[src/rtl/stack_cpu_controller.sv]
// Multi-cycle control FSM for a small stack CPU: sequences fetch, decode,
// stack pops, ALU execute and write-back for an 8-opcode instruction set.
module stack_cpu_controller (
  input  logic       clk,
  input  logic       rst,
  input  logic [2:0] opcode,
  output logic       pcWrite,
  output logic       pcWriteCond,
  output logic       pcSrc,
  output logic       IorD,
  output logic       memRead,
  output logic       memWrite,
  output logic       IRWrite,
  output logic       MtoS,
  output logic       ldA,
  output logic       ldB,
  output logic       srcA,
  output logic       srcB,
  output logic       push,
  output logic       pop,
  output logic       tos,
  output logic [1:0] ALUOp,
  output logic       done
);

  typedef enum logic [3:0] {
    S_FETCH  = 4'd0,
    S_DECODE = 4'd1,
    S_POP1   = 4'd2,
    S_POP2   = 4'd3,
    S_EXEC   = 4'd4,
    S_WBALU  = 4'd5,
    S_MEMRD  = 4'd6,
    S_WBMEM  = 4'd7,
    S_POPS   = 4'd8,
    S_MEMWR  = 4'd9,
    S_JMP    = 4'd10,
    S_TOSZ   = 4'd11,
    S_JZBR   = 4'd12
  } state_t;

  state_t r_state;
  state_t w_next;

  always_ff @(posedge clk) begin
    if (!rst) r_state <= S_FETCH;
    else      r_state <= w_next;
  end

  // Decode is gated by rst so every control line is held low during reset.
  always_comb begin
    w_next      = S_FETCH;
    pcWrite     = 1'b0;
    pcWriteCond = 1'b0;
    pcSrc       = 1'b0;
    IorD        = 1'b0;
    memRead     = 1'b0;
    memWrite    = 1'b0;
    IRWrite     = 1'b0;
    MtoS        = 1'b0;
    ldA         = 1'b0;
    ldB         = 1'b0;
    srcA        = 1'b0;
    srcB        = 1'b0;
    push        = 1'b0;
    pop         = 1'b0;
    tos         = 1'b0;
    ALUOp       = 2'b00;
    done        = 1'b0;
    if (rst) begin
      case (r_state)
        S_FETCH: begin
          memRead = 1'b1;
          IRWrite = 1'b1;
          srcA    = 1'b1;
          srcB    = 1'b1;
          pcWrite = 1'b1;
          w_next  = S_DECODE;
        end
        S_DECODE: begin
          case (opcode)
            3'b100:  w_next = S_MEMRD;
            3'b101:  w_next = S_POPS;
            3'b110:  w_next = S_JMP;
            3'b111:  w_next = S_TOSZ;
            default: w_next = S_POP1;
          endcase
        end
        S_POP1: begin
          tos    = 1'b1;
          pop    = 1'b1;
          ldA    = 1'b1;
          w_next = (opcode == 3'b011) ? S_EXEC : S_POP2;
        end
        S_POP2: begin
          tos    = 1'b1;
          pop    = 1'b1;
          ldB    = 1'b1;
          w_next = S_EXEC;
        end
        S_EXEC: begin
          ALUOp  = opcode[1:0];
          w_next = S_WBALU;
        end
        S_WBALU: begin
          push   = 1'b1;
          done   = 1'b1;
          w_next = S_FETCH;
        end
        S_MEMRD: begin
          IorD    = 1'b1;
          memRead = 1'b1;
          w_next  = S_WBMEM;
        end
        S_WBMEM: begin
          push   = 1'b1;
          MtoS   = 1'b1;
          done   = 1'b1;
          w_next = S_FETCH;
        end
        S_POPS: begin
          tos    = 1'b1;
          pop    = 1'b1;
          ldA    = 1'b1;
          w_next = S_MEMWR;
        end
        S_MEMWR: begin
          IorD     = 1'b1;
          memWrite = 1'b1;
          done     = 1'b1;
          w_next   = S_FETCH;
        end
        S_JMP: begin
          pcSrc   = 1'b1;
          pcWrite = 1'b1;
          done    = 1'b1;
          w_next  = S_FETCH;
        end
        // Peek without pop so the zero flag sees the current top of stack.
        S_TOSZ: begin
          tos    = 1'b1;
          w_next = S_JZBR;
        end
        S_JZBR: begin
          pcSrc       = 1'b1;
          pcWriteCond = 1'b1;
          done        = 1'b1;
          w_next      = S_FETCH;
        end
        default: w_next = S_FETCH;
      endcase
    end
  end

endmodule

[config.mk]
export PLATFORM = asap7
export DESIGN_NAME = stack_cpu_controller
export DESIGN_NICKNAME = d
export VERILOG_FILES = /design/src/rtl/stack_cpu_controller.sv
export SDC_FILE = /design/constraint.sdc
export NUM_CORES = 1
export LEC_CHECK = 0
export ABC_AREA = 0
export BUFFER_PORTS_ARGS = -buffer_cell BUFx2_ASAP7_75t_R
export CAP_MARGIN = 20
export CORE_MARGIN = 1
export CORE_UTILIZATION = 45
export CORNER = TC
export DETAILED_ROUTE_END_ITERATION = 8
export PLACE_DENSITY = 0.82
export REMOVE_ABC_BUFFERS = 1
export SYNTH_ARGS = -nofsm -noshare
export SYNTH_HDL_FRONTEND = slang
export SYNTH_SLANG_ARGS = --single-unit
[constraint.sdc]
# times in ps, capacitances in fF
create_clock -name clk -period 330 [get_ports clk]
set_input_delay 66 -clock clk [delete_from_list [all_inputs] [get_ports clk]]
set_output_delay 66 -clock clk [all_outputs]
set_load 10 [all_outputs]
==> flow_metrics.py, run 1 <==
metrics = {
    "outcome": {
        "status": "complete, no violations",
    },
    "sta": {
        "drv_slew": 0,
        "tns_ps": 0,
        "hold_violations": 0,
        "setup_viol_count_final": 0,
        "grt_setup_unrepaired": "no",
        "slew_headroom_pct": 77.86,
        "fin_skew_ps": 1.800,
        "tightest_slew_ps": 70.84,
        "period_minus_slack_ps": 323.8,
        "hold_slack_ps": 79.79,
        "fin_crit_sh_pct": 98.13,
        "fmax_ghz": 3.088,
    },
    "logic_synthesis": {
        "async_flop_share_pct": 0,
        "synth-seq-cells": 4,
        "syn_area_per_cell_um2": 0.1087,
        "syn_inst": 70,
        "synth-seq-area-share_pct": 15.33,
        "synthSimpleGateAreaFrac_pct": 46.55,
        "synth_fa_ha_area_share_pct": 0,
        "yosys_warnings": 1,
        "synth-xor-area-share_pct": 4.215,
        "synth_comb_area_leader": "simple AND/OR/NAND/NOR gates",
        "syn_area_um2": 7.611,
        "yosys_most_used_dff": "DFFHQNx1",
        "synth_compound_area_share_pct": 20.50,
        "ys_types": 23,
    },
    "drt": {
        "wirelength_um": 169,
        "viasPerCell": 6.192,
        "route.detailed.drc": 0,
        "wire_per_inst_um": 1.408,
        "vias": 743,
        "drtIter0Drc": 28,
        "ant_nets": 0,
        "firstDrtPassIters": 2,
    },
    "power_and_ir_drop": {
        "intPower_uw": 97.63,
        "power_density_nw_per_um2": 21080,
        "cellLeakagePower_uw": 0.01023,
        "p_sw_uw": 112.6,
        "p_clk_share_pct": 7.3,
        "ir_drop_mv": 5.078,
        "power.total_uw": 210.2,
        "seqPwrFrac_pct": 15.3,
        "comb_power_share_pct": 77.4,
        "netSwitchingFraction_pct": 53.55,
    },
    "global_routing": {
        "track_usage_pct": 5.737,
        "grt_pass1_wl_um": 272,
        "grt_max_degree": 14,
        "grt_pass1_vias": 679,
        "grt-ovfl-total": 0,
    },
    "clocking": {
        "worstSkewPairLatency_ps": 35,
        "cts_buffer_depth": 2,
        "cts_num_sinks": 4,
        "cts_tree": "built",
        "cts_hold_buf": 0,
        "cts_buffers": 3,
        "root_buffer": "BUFx2",
        "cts.htree.levels": 1,
        "path_clk_slew_ps": 9,
    },
    "critical_path": {
        "required_ps": 264,
        "worstSetupStartpointType": "flop",
        "setup.worst_path.end": "IorD",
        "r2r_slack_ps": 108,
        "critPathLaunch": "r_state[2]",
        "reg2reg_depth": 5,
        "criticalPathCategory": "flop to output pin",
        "regToRegEndpoint": "r_state[0]",
        "crit_path_max_fanout": 9,
        "crit_path_end_kind": "output pin",
        "worstReg2RegStart": "r_state[1]",
        "arrival_ps": 258,
    },
    "cells_and_area": {
        "regArea_um2": 1.196,
        "antenna_cells": 0,
        "top_register": "r_state",
        "largest_register_ffs": 4,
        "drive_gt1_share_pct": 63.04,
        "layout_commonest_cell": "BUFx2",
        "reg.largest.list": "r_state: 4 flops",
        "stdcell_count": 120,
        "num-fill-cells": 86,
        "multi_input_comb_area_um2": 5.424,
        "nets": 99,
        "syn_to_final_growth_pct": 31.03,
        "layout_common_cells": "BUFx2 (25), AND4x1 (8), OA21x2 (8)",
    },
    "die": {
        "fp.coreArea_um2": 15.31,
        "dieArea_um2": 37.36,
        "rows": 14,
        "io_pins": 23,
        "die_width_um": 6.112,
        "die_h_um": 6.112,
        "start_util_pct": 49.72,
    },
    "placement": {
        "portBuffers": 22,
        "place_inst": 115,
        "place_congestion": 0.5022,
        "hpwl_um": 131.5,
    },
    "min_path": {
        "worstHoldPathCells": 4,
        "hold_path.class": "primary input to flop",
        "worstHoldStart": "opcode[0]",
    },
    "flow_run": {
        "drv_cap": 0,
    },
}
-- how the worst min path moves through the flow --
stage                       to  slack, ps
floorplan           r_state[1]         89
detailed placement  r_state[1]        109
global placement    r_state[1]        110
CTS                 r_state[2]         81
finish              r_state[2]         80
global route        r_state[2]         82
-- cells by family (layout without fill, tap and decap cells) --
logic type | after synthesis | in the layout
and+or+nand+nor | 35 | 35
AOI/OAI and AO/OA | 14 | 14
DFF | 4 | 4
xor gates and xnor gates | 2 | 2
buffers and inverters | 15 | 37
-- critical path: stages (launching register included) --
cell and delay (ps):
DFFHQNx2 76, INVx1 31, AND3x1 35, AND2x2 22, OA21x2 20, BUFx2 36
-- synth_stat cells, types with 2 or more instances --
cell	n	area [um2]
AO21x1	2	0.1750
BUFx2	5	0.3645
INVx1	7	0.3062
AND2x2	7	0.6124
AND4x1	8	0.8165
XOR2x2	2	0.3208
AND2x4	2	0.2916
AND4x2	3	0.3499
AND3x1	3	0.2624
OR3x1	4	0.3499
BUFx6f	2	0.2916
DFFHQNx1	4	1.166
AND5x1	2	0.2333
NOR2x1	3	0.2624
OA21x2	8	0.8165
-- power groups by stage --
stage               Clock, uW  Combinational (uW)  Sequential [uW]
finish                   15.3                 163             32.3
global route             16.2                 167             32.8
CTS                      15.4                 158             32.9
detailed placement          0                 157             32.9
global placement            0                 158             32.7
floorplan                   0                 124             37.8
-- final cells by class --
type	instances	share of cell area [%]
inverters	8	3.655
clock buffers	3	2.193
flip-flops and latches	4	11.99
well taps	28	8.187
multi-input cells	51	54.39
repair buffers	26	19.59
-- timing repair --
| item | in CTS | in global routing |
|---|---|---|
| setup buffers | 0 | 2 |
| endpoints found under the setup margin | 1 | 4 |
| resized for setup | 1 | 1 |
-- per-layer routing --
layer	wire [um]	share of wire, %	track usage, %	up-vias
M1	-	-	-	296
M2	60	36	11.87	378
M3	74	44	10.97	59
M4	28	17	3.660	10
M5	5	3.0	1.699	0
M6	0	0	0	0
M7	0	0	0	-
-- metrics by stage --
step	area (um2)	utilization, %	worst slack (ps)
after global routing	9.973	65.14	0.04738
final	9.973	65.14	6.185
after detailed placement	9.550	62.38	37.44
after floorplan	6.955	-	-6.310
after CTS	9.783	63.90	1.542
after global placement	9.550	62.38	39.10
Power figures use the tool's default switching activity.
==> run 2, diff against run 1 <==
Settings changed: GPL_TIMING_DRIVEN from default to 0.
Clock period 330 ps to 406 ps, I/O delays scaled along.
==> run 2 against run 1 <==
Compared with the run above: utilization down 2.5 points; die area unchanged; register-to-register slack better by 37 ps; critical path type unchanged; largest cell class unchanged; largest power group unchanged.
==> flow_metrics.py, run 2 (synthesis gave the netlist of run 1 again) <==
metrics = {
    "cells_and_area": {
        "layout_common_cells": "BUFx2 (25), AND4x1 (8), OA21x2 (8)",
        "reg.largest.list": "r_state: 4 flops",
        "top_register": "r_state",
        "fin_area_um2": 9.594,
        "syn_to_final_growth_pct": 26.05,
        "largest_register_ffs": 4,
        "drive_gt1_share_pct": 59.09,
        "layout_commonest_cell": "BUFx2",
        "num-fill-cells": 89,
        "stdcell_count": 116,
        "antenna_cells": 0,
        "nets": 95,
    },
    "drt": {
        "drtIter0Drc": 18,
        "m3WireLength_um": 71,
        "ant_nets": 0,
        "route.layer.m2.wl_um": 65,
        "viasPerCell": 6.233,
        "wl_m4_um": 25,
        "wirelength_um": 170,
        "route.detailed.drc": 0,
        "firstDrtPassIters": 2,
        "wire_per_inst_um": 1.466,
        "vias": 723,
    },
    "placement": {
        "dpl_cell_area_um2": 9.375,
        "place_ws_ps": 66.31,
        "place_congestion": 0.4970,
        "hpwl_um": 124.4,
        "place_inst": 113,
        "portBuffers": 22,
    },
    "sta": {
        "fin_crit_sh_pct": 93.09,
        "setup_ws_ps": 28.07,
        "fin_skew_ps": 1.054,
        "hold_violations": 0,
        "fmax_ghz": 2.646,
        "slew_headroom_pct": 66.33,
        "drv_slew": 0,
        "tightest_slew_ps": 107.8,
        "setup_viol_count_final": 0,
        "grt_setup_unrepaired": "no",
        "period_minus_slack_ps": 377.9,
        "tns_ps": 0,
    },
    "die": {
        "die_width_um": 6.112,
        "fp.coreArea_um2": 15.31,
        "rows": 14,
        "die_h_um": 6.112,
        "io_pins": 23,
        "start_util_pct": 49.72,
        "dieArea_um2": 37.36,
    },
    "critical_path": {
        "critPathLaunch": "r_state[0]",
        "required_ps": 325,
        "r2r_slack_ps": 145,
        "crit_buf_inv": 2,
        "arrival_ps": 297,
        "cp_num_cells": 4,
        "reg2reg_depth": 4,
        "cp_cell_sequence": "INVx1 -> AND4x2 -> OR2x6 -> BUFx2",
        "worstSetupStartpointType": "flop",
        "regToRegEndpoint": "r_state[0]",
        "critPathTopFamily": "buffers and inverters",
        "cp_slowest_cell": "DFFHQNx1",
        "worstReg2RegStart": "r_state[0]",
        "crit_path_end_kind": "output pin",
        "crit_path_max_fanout": 14,
        "max_stage_delay_ps": 89,
        "criticalPathCategory": "flop to output pin",
        "setup.worst_path.end": "pop",
    },
    "global_routing": {
        "grtUsagem3_pct": 10.07,
        "track_usage_pct": 5.753,
        "grt_busiest_layer": "M2",
        "grt-ovfl-total": 0,
        "grtUsagem2_pct": 12.77,
        "m4_usage_pct": 3.306,
        "grt_pass1_vias": 654,
        "grt_pass1_wl_um": 269,
        "grt_max_degree": 16,
    },
    "clocking": {
        "cts_setup_buffers": 0,
        "cts_buffers": 3,
        "cts_tree": "built",
        "cts.htree.levels": 1,
        "root_buffer": "BUFx2",
        "cts_hold_buf": 0,
        "cts_buffer_depth": 2,
        "cts_resized": 0,
        "path_clk_slew_ps": 10,
        "worstSkewPairLatency_ps": 35,
        "cts_num_sinks": 4,
    },
    "power_and_ir_drop": {
        "cellLeakagePower_uw": 0.009497,
        "ir_drop_mv": 4.616,
        "power_density_nw_per_um2": 17070,
        "power.total_uw": 163.7,
    },
    "min_path": {
        "hold_path.class": "primary input to flop",
    },
    "flow_run": {
        "drv_cap": 0,
    },
    "outcome": {
        "status": "complete, no violations",
    },
}
## run 2: cell count changes in the layout (fill, tap and decap cells not counted)
cell / before / now
BUFx3: 4 / 0
DFFHQNx1: 2 / 4
DFFHQNx2: 2 / 0
## run 2: worst min-delay path: cells and delay by family
kind                   cells  cell delay (ps)
and+or+nand+nor            1               15
buffers and inverters      2               25
AOI/OAI and AO/OA          1               22
## run 2: where the power goes
part           internal (uW)  switching (uW)
sequential              19.4            13.7
combinational           47.2            71.3
clock                   7.42            4.72
## run 2: worst min-delay path by stage
| stage | start | end | depth (start not counted) |
|---|---|---|---|
| after floorplan | rst | r_state[1] | 2 |
| final | opcode[1] | r_state[2] | 4 |
| after CTS | opcode[0] | r_state[2] | 4 |
| after global placement | r_state[3] | r_state[1] | 2 |
| after detailed placement | r_state[3] | r_state[1] | 2 |
| after global routing | opcode[0] | r_state[3] | 3 |
## run 2: layout make-up
| type | instances | area, um2 | area share, % |
|---|---|---|---|
| well taps | 28 | 0.8165 | 8.511 |
| clock buffers | 3 | 0.2187 | 2.280 |
| flip-flops and latches | 4 | 1.166 | 12.16 |
| inverters | 8 | 0.3645 | 3.799 |
| multi-input cells | 51 | 5.424 | 56.53 |
| repair buffers | 22 | 1.604 | 16.72 |
## run 2: per-stage QoR
step                      hold WS [ps]  utilization, %
after CTS                        95.99           62.67
after floorplan                  104.0               -
final                            96.71           62.67
after global routing             97.07           62.67
after global placement           121.7           61.24
after detailed placement         121.9           61.24
## run 2: per-layer routing
metal  part of all wire [%]  vias up
M5                      4.7        0
M2                       38      365
M7                        0        -
M1                        -      288
M6                        0        0
M3                       42       57
M4                       15       13
==> run 3, diff against run 2 <==
Settings changed: ABC_AREA 0 to 1, PLACE_DENSITY 0.82 to 0.79.
==> run 3 against run 2 <==
Compared with the run above: non-clock buffer count unchanged; highest routed layer unchanged; utilization down 5.4 points; synthesized cell count up 19%; wire length down 8.8%; count of clock-buffer cells in the layout unchanged.
==> flow_metrics.py, run 3 <==
metrics = {
    "drt": {
        "ant_nets": 0,
        "wire_per_inst_um": 1.165,
        "vias": 674,
        "wirelength_um": 155,
        "drtIter0Drc": 2,
        "route.detailed.drc": 0,
        "viasPerCell": 5.068,
        "firstDrtPassIters": 2,
    },
    "logic_synthesis": {
        "yosys_warnings": 1,
        "post-synth-top-area-cell": "NOR2x1",
        "syn_inst": 83,
        "synth_most_common_cell": "NOR2x1",
        "ys_types": 24,
        "syn_area_um2": 9.579,
        "synth_top_area_share_pct": 14.61,
        "synth-seq-area-share_pct": 12.18,
        "synth_top_cells_by_area": "NOR2x1 (15%), DFFHQNx1 (12%), AOI21x1 (8.5%)",
        "synth-seq-cells": 4,
        "yosys_most_used_dff": "DFFHQNx1",
        "async_flop_share_pct": 0,
        "syn_area_per_cell_um2": 0.1154,
        "synthTopCellsByCount": "NOR2x1 (16), NAND2x1 (9), AOI21x1 (7), INVx1 (5), NAND2x2 (5)",
    },
    "clocking": {
        "cts_tree": "built",
        "cts_buffers": 3,
        "cts_hold_buf": 0,
        "cts_resized": 0,
        "cts_buffer_depth": 2,
        "cts.htree.levels": 1,
        "cts_num_sinks": 4,
        "worstSkewPairLatency_ps": 34,
        "path_clk_slew_ps": 10,
        "cts_setup_buffers": 0,
        "root_buffer": "BUFx2",
    },
    "cells_and_area": {
        "antenna_cells": 0,
        "num-fill-cells": 116,
        "top_register": "r_state",
        "largest_register_ffs": 4,
        "reg.largest.list": "r_state: 4 flops",
        "nets": 108,
        "multi_input_comb_area_um2": 6.663,
        "stdcell_count": 133,
        "regArea_um2": 1.166,
        "layout_common_cells": "BUFx2 (25), NOR2x1 (16), NAND2x1 (9)",
        "layout_commonest_cell": "BUFx2",
        "syn_to_final_growth_pct": 17.20,
        "drive_gt1_share_pct": 47.52,
    },
    "power_and_ir_drop": {
        "netSwitchingFraction_pct": 61.91,
        "seqPwrFrac_pct": 20.3,
        "ir_drop_mv": 5.175,
        "cellLeakagePower_uw": 0.01046,
        "comb_power_share_pct": 72.5,
        "p_clk_share_pct": 7.2,
        "power_density_nw_per_um2": 14800,
        "intPower_uw": 63.26,
        "power.total_uw": 166.1,
        "p_sw_uw": 102.8,
    },
    "die": {
        "die_width_um": 6.613,
        "start_util_pct": 48.88,
        "fp.coreArea_um2": 19.60,
        "rows": 16,
        "dieArea_um2": 43.73,
        "die_h_um": 6.613,
        "io_pins": 23,
    },
    "sta": {
        "tightest_slew_ps": 110.3,
        "grt_setup_unrepaired": "no",
        "fmax_ghz": 2.775,
        "setup_viol_count_final": 0,
        "hold_violations": 0,
        "fin_skew_ps": 1.277,
        "period_minus_slack_ps": 360.4,
        "fin_crit_sh_pct": 88.76,
        "tns_ps": 0,
        "slew_headroom_pct": 65.53,
        "drv_slew": 0,
    },
    "outcome": {
        "status": "complete, no violations",
    },
    "global_routing": {
        "grt_pass1_vias": 674,
        "grtUsagem2_pct": 9.974,
        "grtUsagem3_pct": 9.356,
        "grt_busiest_layer": "M2",
        "grt-ovfl-total": 0,
        "grt_pass1_wl_um": 270,
        "track_usage_pct": 4.891,
        "grt_max_degree": 9,
        "m4_usage_pct": 2.941,
    },
    "critical_path": {
        "criticalPathCategory": "flop to output pin",
        "cp_cell_sequence": "INVx2 -> NOR2x2 -> NAND2x2 -> OA21x2 -> AOI21x1 -> BUFx2",
        "cp_slowest_cell": "DFFHQNx1",
        "worstSetupStartpointType": "flop",
        "max_stage_delay_ps": 91,
        "crit_path_end_kind": "output pin",
        "arrival_ps": 279,
        "crit_path_max_fanout": 8,
        "required_ps": 325,
    },
    "placement": {
        "place_congestion": 0.4611,
        "portBuffers": 22,
        "place_inst": 130,
        "hpwl_um": 142.5,
    },
    "min_path": {
        "hold_path.class": "primary input to flop",
    },
    "flow_run": {
        "drv_cap": 0,
    },
}
==> run 3: worst paths after layout <==
check / from / endpoint / slack [ps] / cells after the start
max reg2reg: r_state[0] / r_state[0] / 187 / 6
max: r_state[0] / tos / 46 / 6
min: rst / r_state[1] / 90 / 3
min reg2reg: r_state[3] / r_state[0] / 117 / 4
==> run 3: worst max-delay path, delay by kind of cell (launching register included) <==
kind                   cells  cell delay (ps)
AND/OR/NAND/NOR            2               44
buffers and inverters      2               65
flip-flops                 1               91
AO/OA/AOI/OAI              2               41
==> run 3: logic make-up (layout without fill, tap and decap cells) <==
| family | count (synthesis) | in the layout | share of synthesized area, % |
|---|---|---|---|
| AOI/OAI and AO/OA | 14 | 14 | 16.44 |
| buffers and inverters | 18 | 36 | 18.26 |
| and+or+nand+nor | 46 | 46 | 51.29 |
| xor gates and xnor gates | 1 | 1 | 1.826 |
| DFF | 4 | 4 | 12.18 |
==> run 3: area by class of cell <==
type | count | area share (%)
Timing Repair Buffer | 22 | 14.29
Multi-Input combinational cell | 61 | 59.35
Clock buffer | 3 | 1.948
Tap cell | 32 | 8.312
Sequential cell | 4 | 10.39
Inverter | 11 | 5.714
==> run 3: power by group through the flow <==
stage | Clock, uW | Sequential, uW | Combinational (uW)
after detailed placement | 0 | 34.0 | 121
after global routing | 12.9 | 34.3 | 125
after global placement | 0 | 33.7 | 120
final | 12.0 | 33.7 | 120
after CTS | 12.0 | 33.7 | 121
after floorplan | 0 | 32.8 | 103
==> run 3: per-stage QoR <==
stage	utilization (%)	setup slack (ps)	cell area (um2)	hold WS (ps)
floorplan	-	64.54	8.471	92.63
finish	57.29	45.63	11.23	89.62
detailed placement	56.18	83.59	11.01	117.1
global route	57.29	35.32	11.23	91.04
CTS	57.29	46.30	11.23	90.02
global placement	56.18	86.32	11.01	115.8
==> run 3: metal layers <==
metal / routed length, um / up-vias
M1: - / 289
M2: 61 / 346
M3: 70 / 33
M4: 20 / 6
M5: 3 / 0
M6: 0 / 0
M7: 0 / -
